===== config.mk =====
export PLATFORM = asap7
export DESIGN_NAME = iq_demod_accum
export DESIGN_NICKNAME = d
export VERILOG_FILES = /design/src/rtl/iq_demod_pkg.sv /design/src/rtl/iq_sample_counter.sv /design/src/rtl/iq_demod_accum.sv
export SDC_FILE = /design/constraint.sdc
export NUM_CORES = 1
export LEC_CHECK = 0
export ABC_AREA = 1
export BUFFER_PORTS_ARGS = -buffer_cell BUFx2_ASAP7_75t_R
export CORE_ASPECT_RATIO = 0.7
export CORE_UTILIZATION = 60
export CORNER = BC
export CTS_CLUSTER_DIAMETER = 20
export DETAILED_ROUTE_END_ITERATION = 16
export HOLD_SLACK_MARGIN = 15.0
export PLACE_DENSITY = 0.86
export SYNTH_ARGS = -nofsm -noshare
export SYNTH_HDL_FRONTEND = slang
export SYNTH_SLANG_ARGS = --single-unit

===== constraint.sdc =====
# times in ps, capacitances in fF
create_clock -name Clk -period 550 [get_ports Clk]
set_input_delay 55 -clock Clk [delete_from_list [all_inputs] [get_ports Clk]]
set_output_delay 55 -clock Clk [all_outputs]
set_load 1 [all_outputs]

===== src/rtl/iq_demod_pkg.sv =====
// Shared types and constants for the IQ demodulating accumulator.
// Holds the FSM state enum, default widths and the excitation period length.
package iq_demod_pkg;

    localparam int ACC_W_DEF          = 16;
    localparam int PER_W_DEF          = 8;
    localparam int SAMPLES_PER_PERIOD = 8;
    localparam int SPP_LOG2           = $clog2(SAMPLES_PER_PERIOD);

    typedef enum logic [1:0] {
        ST_IDLE  = 2'd0,
        ST_SYNC  = 2'd1,
        ST_ACCUM = 2'd2,
        ST_DONE  = 2'd3
    } state_e;

endpackage


===== src/rtl/iq_sample_counter.sv =====
// Sample counter for one measurement with a terminal-count flag.
// Ports: clk_i/rst_ni clock and async active-low reset; clr_i clears the
// count (wins over inc_i); inc_i counts one accumulated sample; target_i is
// the total number of samples; tc_o is high while the count is one short of
// target_i, i.e. the sample being taken this cycle is the last one.
module iq_sample_counter #(
    parameter int CNT_W = 11
) (
    input  logic             clk_i,
    input  logic             rst_ni,
    input  logic             clr_i,
    input  logic             inc_i,
    input  logic [CNT_W-1:0] target_i,
    output logic             tc_o
);

    logic [CNT_W-1:0] cnt_q;
    logic [CNT_W-1:0] cnt_d;

    always_comb begin
        cnt_d = cnt_q;
        if (clr_i) begin
            cnt_d = '0;
        end else if (inc_i) begin
            cnt_d = cnt_q + CNT_W'(1);
        end
    end

    always_ff @(posedge clk_i or negedge rst_ni) begin
        if (!rst_ni) begin
            cnt_q <= '0;
        end else begin
            cnt_q <= cnt_d;
        end
    end

    assign tc_o = (cnt_q == (target_i - CNT_W'(1)));

endmodule


===== src/rtl/iq_demod_accum.sv =====
// Synchronous IQ demodulator: correlates a 1-bit comparator stream against
// in-phase/quadrature references over NumPeriods excitation periods.
// Ports: Clk, Resetn (async active-low); Start, Abort, NumPeriods control a
// measurement; CompIn, IP, QP are the sample and reference bits;
// CountEnable gates the excitation; AccI/AccQ are the signed results,
// Valid pulses for one cycle when they are final; Busy flags SYNC/ACCUM.
module iq_demod_accum
    import iq_demod_pkg::*;
#(
    parameter int ACC_W = ACC_W_DEF,
    parameter int PER_W = PER_W_DEF
) (
    input  logic             Clk,
    input  logic             Resetn,
    input  logic             Start,
    input  logic             Abort,
    input  logic [PER_W-1:0] NumPeriods,
    input  logic             CompIn,
    input  logic             IP,
    input  logic             QP,
    output logic             CountEnable,
    output logic [ACC_W-1:0] AccI,
    output logic [ACC_W-1:0] AccQ,
    output logic             Valid,
    output logic             Busy
);

    localparam int CNT_W = PER_W + SPP_LOG2;

    // |sum| <= 8*(2^PER_W-1) must fit a signed ACC_W value, so no wrap.
    if (ACC_W < PER_W + 5) begin : g_acc_w_check
        $error("iq_demod_accum: ACC_W must be at least PER_W+5");
    end

    localparam logic signed [ACC_W-1:0] STEP_P = ACC_W'(1);
    localparam logic signed [ACC_W-1:0] STEP_M = '1;

    state_e                  state_q;
    state_e                  state_d;
    logic [PER_W-1:0]        np_q;
    logic [PER_W-1:0]        np_d;
    logic                    ip_q;
    logic signed [ACC_W-1:0] acc_i_q;
    logic signed [ACC_W-1:0] acc_i_d;
    logic signed [ACC_W-1:0] acc_q_q;
    logic signed [ACC_W-1:0] acc_q_d;

    logic                    boundary;
    logic signed [ACC_W-1:0] step_i;
    logic signed [ACC_W-1:0] step_q;
    logic                    cnt_clr;
    logic                    cnt_inc;
    logic                    cnt_tc;
    logic [CNT_W-1:0]        cnt_target;

    // Period starts where IP rises; phase of IP/QP is otherwise trusted.
    assign boundary = IP & ~ip_q;

    assign step_i = (CompIn == IP) ? STEP_P : STEP_M;
    assign step_q = (CompIn == QP) ? STEP_P : STEP_M;

    assign cnt_target = {np_q, SPP_LOG2'(0)};

    iq_sample_counter #(
        .CNT_W (CNT_W)
    ) u_cnt (
        .clk_i    (Clk),
        .rst_ni   (Resetn),
        .clr_i    (cnt_clr),
        .inc_i    (cnt_inc),
        .target_i (cnt_target),
        .tc_o     (cnt_tc)
    );

    always_comb begin
        state_d = state_q;
        np_d    = np_q;
        acc_i_d = acc_i_q;
        acc_q_d = acc_q_q;
        cnt_clr = 1'b0;
        cnt_inc = 1'b0;
        unique case (state_q)
            ST_IDLE: begin
                if (Start && (NumPeriods != '0)) begin
                    state_d = ST_SYNC;
                    np_d    = NumPeriods;
                    acc_i_d = '0;
                    acc_q_d = '0;
                    cnt_clr = 1'b1;
                end
            end
            ST_SYNC: begin
                if (Abort) begin
                    state_d = ST_IDLE;
                    acc_i_d = '0;
                    acc_q_d = '0;
                    cnt_clr = 1'b1;
                end else if (boundary) begin
                    state_d = ST_ACCUM;
                    acc_i_d = acc_i_q + step_i;
                    acc_q_d = acc_q_q + step_q;
                    cnt_inc = 1'b1;
                end
            end
            ST_ACCUM: begin
                if (Abort) begin
                    state_d = ST_IDLE;
                    acc_i_d = '0;
                    acc_q_d = '0;
                    cnt_clr = 1'b1;
                end else begin
                    acc_i_d = acc_i_q + step_i;
                    acc_q_d = acc_q_q + step_q;
                    cnt_inc = 1'b1;
                    if (cnt_tc) begin
                        state_d = ST_DONE;
                    end
                end
            end
            ST_DONE: begin
                state_d = ST_IDLE;
            end
            default: begin
                state_d = ST_IDLE;
            end
        endcase
    end

    always_ff @(posedge Clk or negedge Resetn) begin
        if (!Resetn) begin
            state_q <= ST_IDLE;
            np_q    <= '0;
            ip_q    <= 1'b0;
            acc_i_q <= '0;
            acc_q_q <= '0;
        end else begin
            state_q <= state_d;
            np_q    <= np_d;
            ip_q    <= IP;
            acc_i_q <= acc_i_d;
            acc_q_q <= acc_q_d;
        end
    end

    assign Busy        = (state_q == ST_SYNC) || (state_q == ST_ACCUM);
    assign CountEnable = Busy;
    assign Valid       = (state_q == ST_DONE);
    assign AccI        = acc_i_q;
    assign AccQ        = acc_q_q;

endmodule


===== asap7_excerpts/config.mk =====
# From asap7/config.mk (excerpt)
# A value set with ?= is a default, which the design's own settings replace.
export DONT_USE_CELLS          = *x1p*_ASAP7* *xp*_ASAP7*
export DONT_USE_CELLS          += SDF* ICG*
export MIN_ROUTING_LAYER       ?= M2
export MIN_CLK_ROUTING_LAYER   ?= M4
export MAX_ROUTING_LAYER       ?= M7

===== asap7_excerpts/tech.lef =====
# From asap7/lef/asap7_tech_1x_201209.lef (excerpt)
LAYER M2
  TYPE ROUTING ;
  DIRECTION HORIZONTAL ;
  WIDTH 0.018 ;
  PITCH 0.045 0.036 ;
END M2
LAYER M3
  TYPE ROUTING ;
  DIRECTION VERTICAL ;
  PITCH 0.036 ;
  WIDTH 0.018 ;
END M3
LAYER M4
  TYPE ROUTING ;
  DIRECTION HORIZONTAL ;
  PITCH 0.048 ;
  WIDTH 0.024 ;
END M4
LAYER M5
  TYPE ROUTING ;
  DIRECTION VERTICAL ;
  PITCH 0.048 ;
  WIDTH 0.024 ;
END M5
LAYER M6
  TYPE ROUTING ;
  DIRECTION HORIZONTAL ;
  PITCH 0.064 ;
  WIDTH 0.032 ;
END M6
LAYER M7
  TYPE ROUTING ;
  DIRECTION VERTICAL ;
  PITCH 0.064 ;
  WIDTH 0.032 ;
  TYPE ROUTING ;
  DIRECTION VERTICAL ;
END M7
# From asap7/lef/asap7sc7p5t_28_R_1x_220121a.lef (excerpt)
SITE asap7sc7p5t
  CLASS CORE ;
  SIZE 0.054 BY 0.270 ;
END asap7sc7p5t

===== asap7_excerpts/setRC.tcl =====
# From asap7/setRC.tcl (excerpt)
# kohm/um and fF/um, for estimates until the routed wires are extracted.
set_layer_rc -layer M2 -resistance 4.62311E-02 -capacitance 1.84542E-01
set_layer_rc -layer M3 -resistance 3.63251E-02 -capacitance 1.53955E-01
set_layer_rc -layer M4 -resistance 2.03083E-02 -capacitance 1.89434E-01
set_layer_rc -layer M5 -resistance 1.93005E-02 -capacitance 1.71593E-01
set_layer_rc -layer M6 -resistance 1.18619E-02 -capacitance 1.76146E-01
set_layer_rc -layer M7 -resistance 1.25311E-02 -capacitance 1.47030E-01
set_wire_rc -signal -resistance 3.23151E-02 -capacitance 1.73323E-01
set_wire_rc -clock -resistance 5.13971E-02 -capacitance 1.44549E-01

===== asap7_excerpts/cells.lib =====
/* Excerpt of the cell library that the flow read, with its values unchanged. It holds, for a
   selection of cell families, the type with the most total area after synthesis (run 1). Some cells
   of the worst setup path after layout (run 1) are included. Some of that path's arcs have their
   delay table, in full. All files have the units and conditions of the first. Other cells,
   attributes and tables are omitted. */
/* asap7/lib/NLDM/asap7sc7p5t_INVBUF_RVT_FF_nldm_220122.lib.gz */
library (asap7sc7p5t_INVBUF_RVT_FF_nldm_211120) {
  delay_model : table_lookup;
  capacitive_load_unit (1,ff);
  leakage_power_unit : "1pW";
  time_unit : "1ps";
  voltage_unit : "1V";
  nom_temperature : 0;
  nom_voltage : 0.77;
  operating_conditions (PVT_0P77V_0C) {
    process : 1;
    temperature : 0;
    voltage : 0.77;
  }
  lu_table_template (delay_template_7x7_x1) {
    variable_1 : input_net_transition;
    variable_2 : total_output_net_capacitance;
  }
  cell (INVx1_ASAP7_75t_R) {
    area : 0.04374;
    pin (Y) {
      direction : output;
      function : "!A";
      timing () {
        related_pin : "A";
        timing_sense : negative_unate;
        timing_type : combinational;
        cell_rise (delay_template_7x7_x1) {
          index_1 ("5, 10, 20, 40, 80, 160, 320");
          index_2 ("0.72, 1.44, 2.88, 5.76, 11.52, 23.04, 46.08");
          values ( \
            "5.14806, 7.10554, 10.9386, 18.4988, 33.611, 63.8098, 124.057", \
            "6.61307, 8.77241, 12.5882, 20.1878, 35.2695, 65.3812, 125.717", \
            "8.68634, 11.5546, 16.0743, 23.6779, 38.7117, 68.7532, 129.057", \
            "11.5826, 15.3862, 21.4407, 30.6086, 45.8807, 76.0423, 136.01", \
            "15.5679, 20.7902, 28.861, 41.2033, 59.6935, 89.9615, 149.886", \
            "21.3729, 28.3053, 39.0587, 55.8996, 80.5968, 117.616, 178.899", \
            "30.1036, 39.2435, 53.6985, 75.924, 109.691, 159.007, 233.942" \
          );
        }
      }
    }
    pin (A) {
      direction : input;
      capacitance : 0.683716;
    }
  }
}
/* asap7/lib/NLDM/asap7sc7p5t_OA_RVT_FF_nldm_211120.lib.gz */
library (asap7sc7p5t_OA_RVT_FF_nldm_211120) {
  cell (OAI21x1_ASAP7_75t_R) {
    area : 0.11664;
    leakage_power () {
      value : 91.5746;
    }
    pin (Y) {
      direction : output;
      function : "(!A1 * !A2) + (!B)";
    }
    pin (A1) {
      direction : input;
      capacitance : 1.23921;
    }
    pin (A2) {
      direction : input;
      capacitance : 1.07892;
    }
    pin (B) {
      direction : input;
      capacitance : 1.37889;
    }
  }
}
/* asap7/lib/NLDM/asap7sc7p5t_SIMPLE_RVT_FF_nldm_211120.lib.gz */
library (asap7sc7p5t_SIMPLE_RVT_FF_nldm_250407) {
  lu_table_template (delay_template_7x7) {
    variable_1 : input_net_transition;
    variable_2 : total_output_net_capacitance;
  }
  cell (NAND2x1_ASAP7_75t_R) {
    area : 0.08748;
    cell_leakage_power : 73.0228;
    leakage_power () {
      value : 73.0228;
    }
    pin (Y) {
      direction : output;
      function : "(!A) + (!B)";
    }
    pin (A) {
      direction : input;
      capacitance : 1.07898;
    }
    pin (B) {
      direction : input;
      capacitance : 1.08055;
    }
  }
  cell (NOR2x1_ASAP7_75t_R) {
    area : 0.08748;
    pin (Y) {
      direction : output;
      function : "(!A * !B)";
      timing () {
        related_pin : "B";
        timing_sense : negative_unate;
        timing_type : combinational;
        cell_fall (delay_template_7x7) {
          index_1 ("5, 10, 20, 40, 80, 160, 320");
          index_2 ("0.72, 1.44, 2.88, 5.76, 11.52, 23.04, 46.08");
          values ( \
            "5.76459, 7.58798, 11.061, 17.8188, 31.1867, 57.8425, 111.108", \
            "7.09374, 9.07232, 12.5792, 19.3799, 32.7821, 59.4597, 112.744", \
            "8.81029, 11.4265, 15.6103, 22.5113, 35.9617, 62.696, 115.993", \
            "11.1162, 14.5169, 20.0074, 28.5541, 42.3803, 69.1332, 122.453", \
            "14.1667, 18.6409, 25.8586, 37.1815, 54.4579, 82.1005, 135.469", \
            "18.2503, 24.149, 33.5791, 48.4299, 71.3225, 106.142, 161.47", \
            "23.5388, 31.4111, 43.8414, 63.4648, 93.5587, 139.744, 209.659" \
          );
        }
      }
    }
    pin (A) {
      direction : input;
      capacitance : 1.08944;
    }
    pin (B) {
      direction : input;
      capacitance : 1.10419;
    }
  }
  cell (XOR2x2_ASAP7_75t_R) {
    area : 0.16038;
    cell_leakage_power : 157.72;
    leakage_power () {
      value : 157.72;
    }
    pin (Y) {
      direction : output;
      function : "(A * !B) + (!A * B)";
    }
    pin (A) {
      direction : input;
      capacitance : 0.995826;
    }
    pin (B) {
      direction : input;
      capacitance : 1.08174;
    }
  }
}
/* asap7/lib/NLDM/asap7sc7p5t_SEQ_RVT_FF_nldm_220123.lib */
library (asap7sc7p5t_SEQ_RVT_FF_nldm_220123) {
  cell (DFFASRHQNx1_ASAP7_75t_R) {
    area : 0.37908;
    leakage_power () {
      value : 190.671;
    }
    pin (QN) {
      direction : output;
      function : "IQN";
    }
    pin (CLK) {
      direction : input;
      capacitance : 0.503152;
    }
    pin (D) {
      direction : input;
      capacitance : 0.623429;
    }
    pin (RESETN) {
      direction : input;
      capacitance : 0.802909;
    }
    pin (SETN) {
      direction : input;
      capacitance : 1.16446;
    }
    ff (IQN,IQNN) {
      clear : "!SETN";
      clocked_on : "CLK";
      next_state : "!D";
      preset : "!RESETN";
    }
  }
}

* Use of the excerpt's cells after synthesis (run 1)
** Instances and area
- DFFASRHQNx1 :: number 54, area of all instances 20.470 um2
- XOR2x2 :: number 51, area of all instances 8.179 um2
- NAND2x1 :: number 56, area of all instances 4.899 um2
- OAI21x1 :: number 42, area of all instances 4.899 um2
- NOR2x1 :: number 50, area of all instances 4.374 um2
- INVx1 :: number 74, area of all instances 3.237 um2
- types not in the excerpt (27) :: number 175, area of all instances 19.887 um2
- all cells :: number 502, area of all instances 65.945 um2

* Cell delays on the worst setup path of the routed design (run 1)
Loads are pin plus wire capacitance. Wire resistance can move a delay away from a plain table lookup.
** Start of the path
- Kind :: reg-to-reg
- Launch clock arrival :: 43.8 ps
** Arcs
- DFFASRHQNx1 :: arc CLK to QN, edge in and out rise to fall, input wire delay 0.0 ps, slew at the input 21.2 ps, fanout 6, load 5.51 fF, arc delay 60.0 ps
- INVx1 :: arc A to Y, edge in and out fall to rise, input wire delay 0.2 ps, slew at the input 40.6 ps, fanout 1, load 0.68 fF, arc delay 11.4 ps
- AND4x1 :: arc B to Y, edge in and out rise to rise, input wire delay 0.1 ps, slew at the input 13.3 ps, fanout 2, load 2.43 fF, arc delay 28.0 ps
- AO21x1 :: arc B to Y, edge in and out rise to rise, input wire delay 0.2 ps, slew at the input 21.2 ps, fanout 3, load 3.18 fF, arc delay 20.9 ps
- NOR2x1 :: arc B to Y, edge in and out rise to fall, input wire delay 0.2 ps, slew at the input 22.5 ps, fanout 16, load 18.96 fF, arc delay 52.4 ps
- INVx1 :: arc A to Y, edge in and out fall to rise, input wire delay 1.9 ps, slew at the input 105.3 ps, fanout 27, load 27.97 fF, arc delay 107.4 ps
- AOI21x1 :: arc B to Y, edge in and out rise to fall, input wire delay 8.5 ps, slew at the input 189.7 ps, fanout 2, load 2.51 fF, arc delay 28.4 ps
- NOR2x1 :: arc B to Y, edge in and out fall to rise, input wire delay 0.1 ps, slew at the input 41.8 ps, fanout 1, load 0.96 fF, arc delay 12.8 ps
** At the end point
- Arrival time :: 376.5 ps
- Data required time :: 581.2 ps
- Path slack :: 204.6 ps

==> flow_summary_export.csv, run 1 <==
group,metric,value,unit
hold_path,hold_depth,2,
sta,clock_skew,2.77,ps
synth,yosysTopAreaCell,"DFFASRHQNx1",
detailed_routing,wire_per_inst,1.79,um
power_and_ir_drop,p_leak,39.4,nW
floorplan,initial_core_util,0.612,
run,drv_cap,0,
cts,cts_setup_buffers,0,
sta,max_freq,2900,MHz
power_and_ir_drop,power,0.954,mW
placement,gp_congestion,0.525,
placement,dpl.hpwl,928,um
hold_path,hold_path_startpoint,"NumPeriods[2]",
critical_path,worstSetupStartpointType,"flip-flop",
synth,synth_most_common_cell,"INVx1",
floorplan,die_width,14.5,um
synth,synth_area_leaders,"DFFASRHQNx1 (31%), XOR2x2 (12%), NAND2x1 (7.4%)",
floorplan,die-area,157,sq um
sta,tightestPinTransition,190,ps
critical_path,arrival,377,ps
detailed_routing,drt_iter0_markers,57,
sta,min_period_over_period,0.628,
floorplan,rows,32,
critical_path,end_kind,"flip-flop",
detailed_routing,wirelength,1190,um
detailed_routing,dr.pass1.iters,4,
detailed_routing,via_per_inst,6.86,
layout,diodes,0,
sta,setup_viol,0,
global_routing,track_usage,0.0977,
detailed_routing,drt-m2-wl,456,um
synth,ys_types,33,
cts,cts_root_buffer,"BUFx4",
synth,synth_comb_area_leader,"compound AO/OA/AOI/OAI gates",
sta,finalHoldViolations,0,
hold_path,hold_end,"np_q[2]",
detailed_routing,drc,0,
cts,cts_tree,"done",
critical_path,reg2reg_to,"u_cnt.cnt_q[9]",
synth,syn_inst,502,
synth,synthAdderAreaFrac,0.00619,
layout,drive_gt1_frac,0.261,
power_and_ir_drop,power_density,13000,nW/um^2
synth,synthFlopType,"DFFASRHQNx1",
critical_path,reg2reg_depth,7,
sta,maxSlewHeadroom,0.406,
sta,rsz0062_at_grt,"false",
cts,clkTransAtPathRegs,22,ps
critical_path,rrSetupSlack,205,ps
synth,yosys_warnings,1,
cts,cts_resized,0,
detailed_routing,vias,4542,
detailed_routing,ant_nets,0,
layout,nNetsFinal,615,
synth,yosys-top-cells-count,"INVx1 (74), NAND2x1 (56), DFFASRHQNx1 (54)",
power_and_ir_drop,peakVddDrop,2.95,mV
synth,netlist_area,65.9,sq um
cts,ctsHoldBuffers,1,
sta,slew_viol_final,0,
synth,yosysSeqAreaShare,0.310,
detailed_routing,m4WireLength,112,um
synth,synth_compound_area_frac,0.248,
hold_path,hold_path_class,"input port to flip-flop",
detailed_routing,m3_wirelength,585,um
synth,post_synth.cell_area_avg,0.131,sq um
critical_path,crit_fanout,27,
global_routing,grt_pass1_wl,2000,um
sta,tns,0,ps
outcome,status,"finished clean",
global_routing,overflow,0,
layout,synthToLayoutAreaGrowth,10.9,%
critical_path,crit_required,581,ps
cts,cts.htree.levels,2,
global_routing,grt_max_degree,55,
placement,port_buffers,49,
sta,min_period,345,ps
synth,synth_top_area_frac,0.310,
floorplan,ios,50,
floorplan,core-area,108,sq um
synth,yosys.area_share.simple,0.220,
critical_path,worstReg2RegStart,"state_q[0]",
cts,clock_path_buffers,2,
global_routing,grt_pass1_vias,4352,
critical_path,path_class,"flip-flop to flip-flop",
floorplan,die_y,10.8,um
synth,ys_async_sr_fraction,1.00,
cts,insertion_delay,45,ps
synth,synth_seq_cells,54,
layout,fin_util,0.678,
synth,synth_xor_area_frac,0.144,
cts,numCtsBuffers,5,
cts,clock-sinks,54,
sta,hold_ws,21.3,ps
## routing by layer
layer,part of all wire,global-route usage,vias up
M7,0,0,-
M1,-,-,1740
M3,0.49,0.202,244
M5,0.028,0.0196,0
M4,0.094,0.0229,41
M6,0,0,0
M2,0.38,0.230,2517
## registers in the layout, indices dropped and copies added, names as in the netlist
signal / flops
AccI: 16
AccQ: 16
u_cnt.cnt_q: 11
state_q: 2
ip_q: 1
np_q: 8
## cells in the final DEF, fill, tap and decap left out, types with 28 or more instances in the layout
| cell | synthesis | final |
|---|---|---|
| AO21x1 | 31 | 31 |
| AOI21x1 | 28 | 28 |
| BUFx2 | 11 | 51 |
| DFFASRHQNx1 | 54 | 54 |
| INVx1 | 74 | 74 |
| NAND2x1 | 56 | 56 |
| NOR2x1 | 50 | 50 |
| OAI21x1 | 42 | 42 |
| TIEHIx1 | 1 | 54 |
| XOR2x2 | 51 | 51 |
## per-stage QoR
step,setup WS (ps),instance area [sq um],cells
floorplan,301,68.3,555
global placement,200,72.4,654
detailed placement,195,72.4,654
CTS,208,73.1,662
global route,186,73.1,662
finish,205,73.1,662
## layout make-up
type | instances | area (sq um)
clock buffers | 6 | 0.583
clock inverters | 1 | 0.0875
fillers | 563 | 34.7
inverters | 75 | 3.30
multi-input cells | 358 | 40.8
flip-flops and latches | 54 | 20.5
well taps | 64 | 1.87
tie cells | 54 | 2.36
repair buffers | 50 | 3.65
## kinds of logic after synthesis
family,count (synthesis)
DFF,54
adders and majority gates,2
other,1
AOI/OAI and AO/OA,146
xor gates and xnor gates,59
buffers and inverters,89
and+or+nand+nor,151
## worst max path at each step
stage	from	to	slack, ps
3_3_place_gp	NumPeriods[5]	u_cnt.cnt_q[10]	200
4_1_cts	state_q[0]	u_cnt.cnt_q[10]	208
5_1_grt	state_q[0]	u_cnt.cnt_q[10]	186
3_5_place_dp	NumPeriods[5]	u_cnt.cnt_q[10]	195
2_1_floorplan	QP	AccQ[8]	301
6_report	state_q[0]	u_cnt.cnt_q[9]	205
## report_power, final
group	leakage, nW	switching [mW]	internal, mW
combinational	33.2	0.363	0.290
sequential	5.74	0.0523	0.175
clock	0.489	0.0481	0.0256
## critical path, cell delays in order, from the launching register on
cell and delay (ps):
DFFASRHQNx1 60, INVx1 11, AND4x1 28, AO21x1 21
NOR2x1 52, INVx1 107, AOI21x1 28, NOR2x1 13
No activity file was read; power rests on OpenSTA's default activity.
==> run 2, diff against run 1 <==
--- a/config.mk
+++ b/config.mk
@@ -5,15 +5,15 @@
 export SDC_FILE = /design/constraint.sdc
 export NUM_CORES = 1
 export LEC_CHECK = 0
-export ABC_AREA = 1
+export ABC_AREA = 0
 export BUFFER_PORTS_ARGS = -buffer_cell BUFx2_ASAP7_75t_R
 export CORE_ASPECT_RATIO = 0.7
-export CORE_UTILIZATION = 60
+export CORE_UTILIZATION = 54
 export CORNER = BC
 export CTS_CLUSTER_DIAMETER = 20
 export DETAILED_ROUTE_END_ITERATION = 16
 export HOLD_SLACK_MARGIN = 15.0
-export PLACE_DENSITY = 0.86
+export PLACE_DENSITY = 0.83
 export SYNTH_ARGS = -nofsm -noshare
 export SYNTH_HDL_FRONTEND = slang
 export SYNTH_SLANG_ARGS = --single-unit
==> constraint.sdc (replaced) <==
# times in ps, capacitances in fF
create_clock -name Clk -period 280 [get_ports Clk]
set_input_delay 28 -clock Clk [delete_from_list [all_inputs] [get_ports Clk]]
set_output_delay 28 -clock Clk [all_outputs]
set_load 1 [all_outputs]
==> run 2 against run 1 <==
Wire length rose by 6.6%. Largest cell class unchanged. Largest power group unchanged. Critical path type unchanged. Flip-flop and latch count did not move. Sequential share of layout area rose by 1.7 points.
==> flow_summary_export.csv, run 2 <==
group,metric,value,unit
sta,setup_viol,0,
layout,multiInputGateArea,34.5,sq um
placement,port_buffers,49,
detailed_routing,via_per_inst,7.71,
synth,ys_async_sr_fraction,1.00,
layout,n_fill_cell,582,
placement,gp_congestion,0.565,
critical_path,cpPeakStageDelay,65,ps
global_routing,grt_pass1_wl,2050,um
layout,nNetsFinal,584,
run,drv_cap,0,
synth,netlist_area,60.7,sq um
cts,clock-sinks,54,
synth,syn_inst,463,
floorplan,die-area,160,sq um
layout,design_area,68.8,sq um
synth,yosys.area_share.simple,0.257,
synth,synth_compound_area_frac,0.238,
critical_path,rrSetupSlack,32,ps
layout,fin_util,0.630,
floorplan,die_width,14.7,um
synth,synth_top_area_frac,0.337,
synth,yosys_warnings,1,
sta,min_period,248,ps
detailed_routing,vias,4871,
synth,synth_area_leaders,"DFFASRHQNx1 (34%), AO21x1 (7.1%), OAI21x1 (5.0%)",
floorplan,core-area,109,sq um
critical_path,worst-path-buf-inv,1,
sta,clock_skew,3.67,ps
cts,cts.htree.levels,2,
synth,yosysSeqAreaShare,0.337,
floorplan,initial_core_util,0.556,
layout,diodes,0,
cts,ctsHoldBuffers,21,
cts,clock_path_buffers,2,
placement,dpl.hpwl,892,um
synth,ys_types,43,
detailed_routing,wire_per_inst,2.00,um
cts,cts_setup_buffers,0,
layout,regArea,20.5,sq um
detailed_routing,m4WireLength,158,um
detailed_routing,top_layer_used,"M5",
critical_path,cp_cell_sequence,"FAx1 > INVx1 > OR4x1 > AOI22x1 > XNOR2x2 > OAI21x1 > OA21x2",
placement,pre_cts_ws,28.0,ps
detailed_routing,dr.pass1.iters,4,
hold_path,hold_path_class,"input port to asynchronous set/reset pin",
cts,cts_tree,"done",
sta,max_freq,4030,MHz
critical_path,end_kind,"flip-flop",
detailed_routing,ant_nets,0,
critical_path,arrival,283,ps
power_and_ir_drop,peakVddDrop,7.15,mV
critical_path,crit_fanout,7,
critical_path,critPathTopFamily,"flip-flops",
detailed_routing,drc,0,
critical_path,worstReg2RegStart,"AccI[1]",
cts,cts_root_buffer,"BUFx4",
layout,layout_commonest_cell,"BUFx2",
power_and_ir_drop,power,2.10,mW
sta,tns,0,ps
synth,synth_comb_area_leader,"simple AND/OR/NAND/NOR gates",
layout,layout_common_cells,"BUFx2 (70), DFFASRHQNx1 (54), TIEHIx1 (54), INVx1 (49), AO21x1 (49)",
floorplan,die_y,10.9,um
layout,synthToLayoutAreaGrowth,13.3,%
synth,synth_xor_area_frac,0.0663,
synth,synth_seq_cells,54,
synth,yosys-top-cells-count,"DFFASRHQNx1 (54), AO21x1 (49), INVx1 (49)",
detailed_routing,wirelength,1270,um
sta,finalHoldViolations,0,
outcome,status,"finished clean",
critical_path,reg2reg_to,"AccI[6]",
floorplan,rows,32,
floorplan,ios,50,
critical_path,worstSetupStartpointType,"flip-flop",
detailed_routing,m3_wirelength,606,um
synth,synthFlopType,"DFFASRHQNx1",
global_routing,overflow,0,
global_routing,grt_max_degree,55,
critical_path,reg2reg_depth,7,
sta,slew_viol_final,0,
sta,tightestPinTransition,202,ps
power_and_ir_drop,p_leak,34.8,nW
critical_path,crit_slowest_cell,"DFFASRHQNx1",
sta,maxSlewHeadroom,0.367,
synth,synthAdderAreaFrac,0.00672,
sta,layout_setup_ws,31.9,ps
synth,synth_most_common_cell,"DFFASRHQNx1",
cts,insertion_delay,46,ps
sta,rsz0062_at_grt,"false",
placement,placed_area,66.2,sq um
cts,clkTransAtPathRegs,25,ps
synth,post_synth.cell_area_avg,0.131,sq um
synth,yosysTopAreaCell,"DFFASRHQNx1",
sta,min_period_over_period,0.886,
detailed_routing,drt_iter0_markers,134,
detailed_routing,drt-m2-wl,461,um
critical_path,crit_required,315,ps
global_routing,grt_pass1_vias,4347,
global_routing,track_usage,0.0965,
cts,numCtsBuffers,5,
critical_path,path_class,"flip-flop to flip-flop",
cts,cts_resized,0,
layout,drive_gt1_frac,0.290,
power_and_ir_drop,power_density,30500,nW/um^2
run 2: worst max path at each step:
stage	startpoint	endpoint	slack (ps)	cells past startpoint
final	AccI[1]	AccI[6]	32	7
after global placement	IP	AccI[6]	32	10
after CTS	AccI[1]	AccI[6]	33	7
after detailed placement	IP	AccI[6]	28	10
after global routing	AccI[1]	AccI[6]	25	7
after floorplan	QP	AccQ[6]	11	10
run 2: metal layers:
metal	GRT usage	vias up
M2	0.241	2662
M4	0.0258	42
M6	0	0
M1	-	1801
M7	0	-
M3	0.183	366
M5	0.0235	0
run 2: layout make-up:
| class | count | share of cell area |
|---|---|---|
| multi-input cells | 318 | 0.501 |
| flip-flops and latches | 54 | 0.297 |
| repair buffers | 82 | 0.0894 |
| inverters | 52 | 0.0347 |
| tie cells | 54 | 0.0343 |
| well taps | 64 | 0.0271 |
| clock buffers | 6 | 0.00996 |
| clock inverters | 2 | 0.00572 |
run 2: cell families after synthesis:
group	after synthesis
simple gates	159
compound gates	132
buf+inv	90
flops	54
xor+xnor	25
fa+ha+maj	2
other cells	1
run 2: worst reg2reg max path, stage delays in order (launching register included):
cell	delay, ps
DFFASRHQNx1	65
FAx1	39
INVx1	27
OR4x1	35
AOI22x1	17
XNOR2x2	29
OAI21x1	9
OA21x2	17
run 2: stage by stage:
step | std cells | hold slack [ps]
finish | 632 | 7.89
global route | 632 | 16.1
CTS | 632 | 16.6
detailed placement | 603 | 32.4
global placement | 603 | 32.0
floorplan | 516 | 11.1
run 2: power by group:
group	internal, mW	total [mW]	switching, mW
clock	0.0650	0.167	0.102
sequential	0.382	0.594	0.212
combinational	0.661	1.34	0.675
total	1.11	2.10	0.990
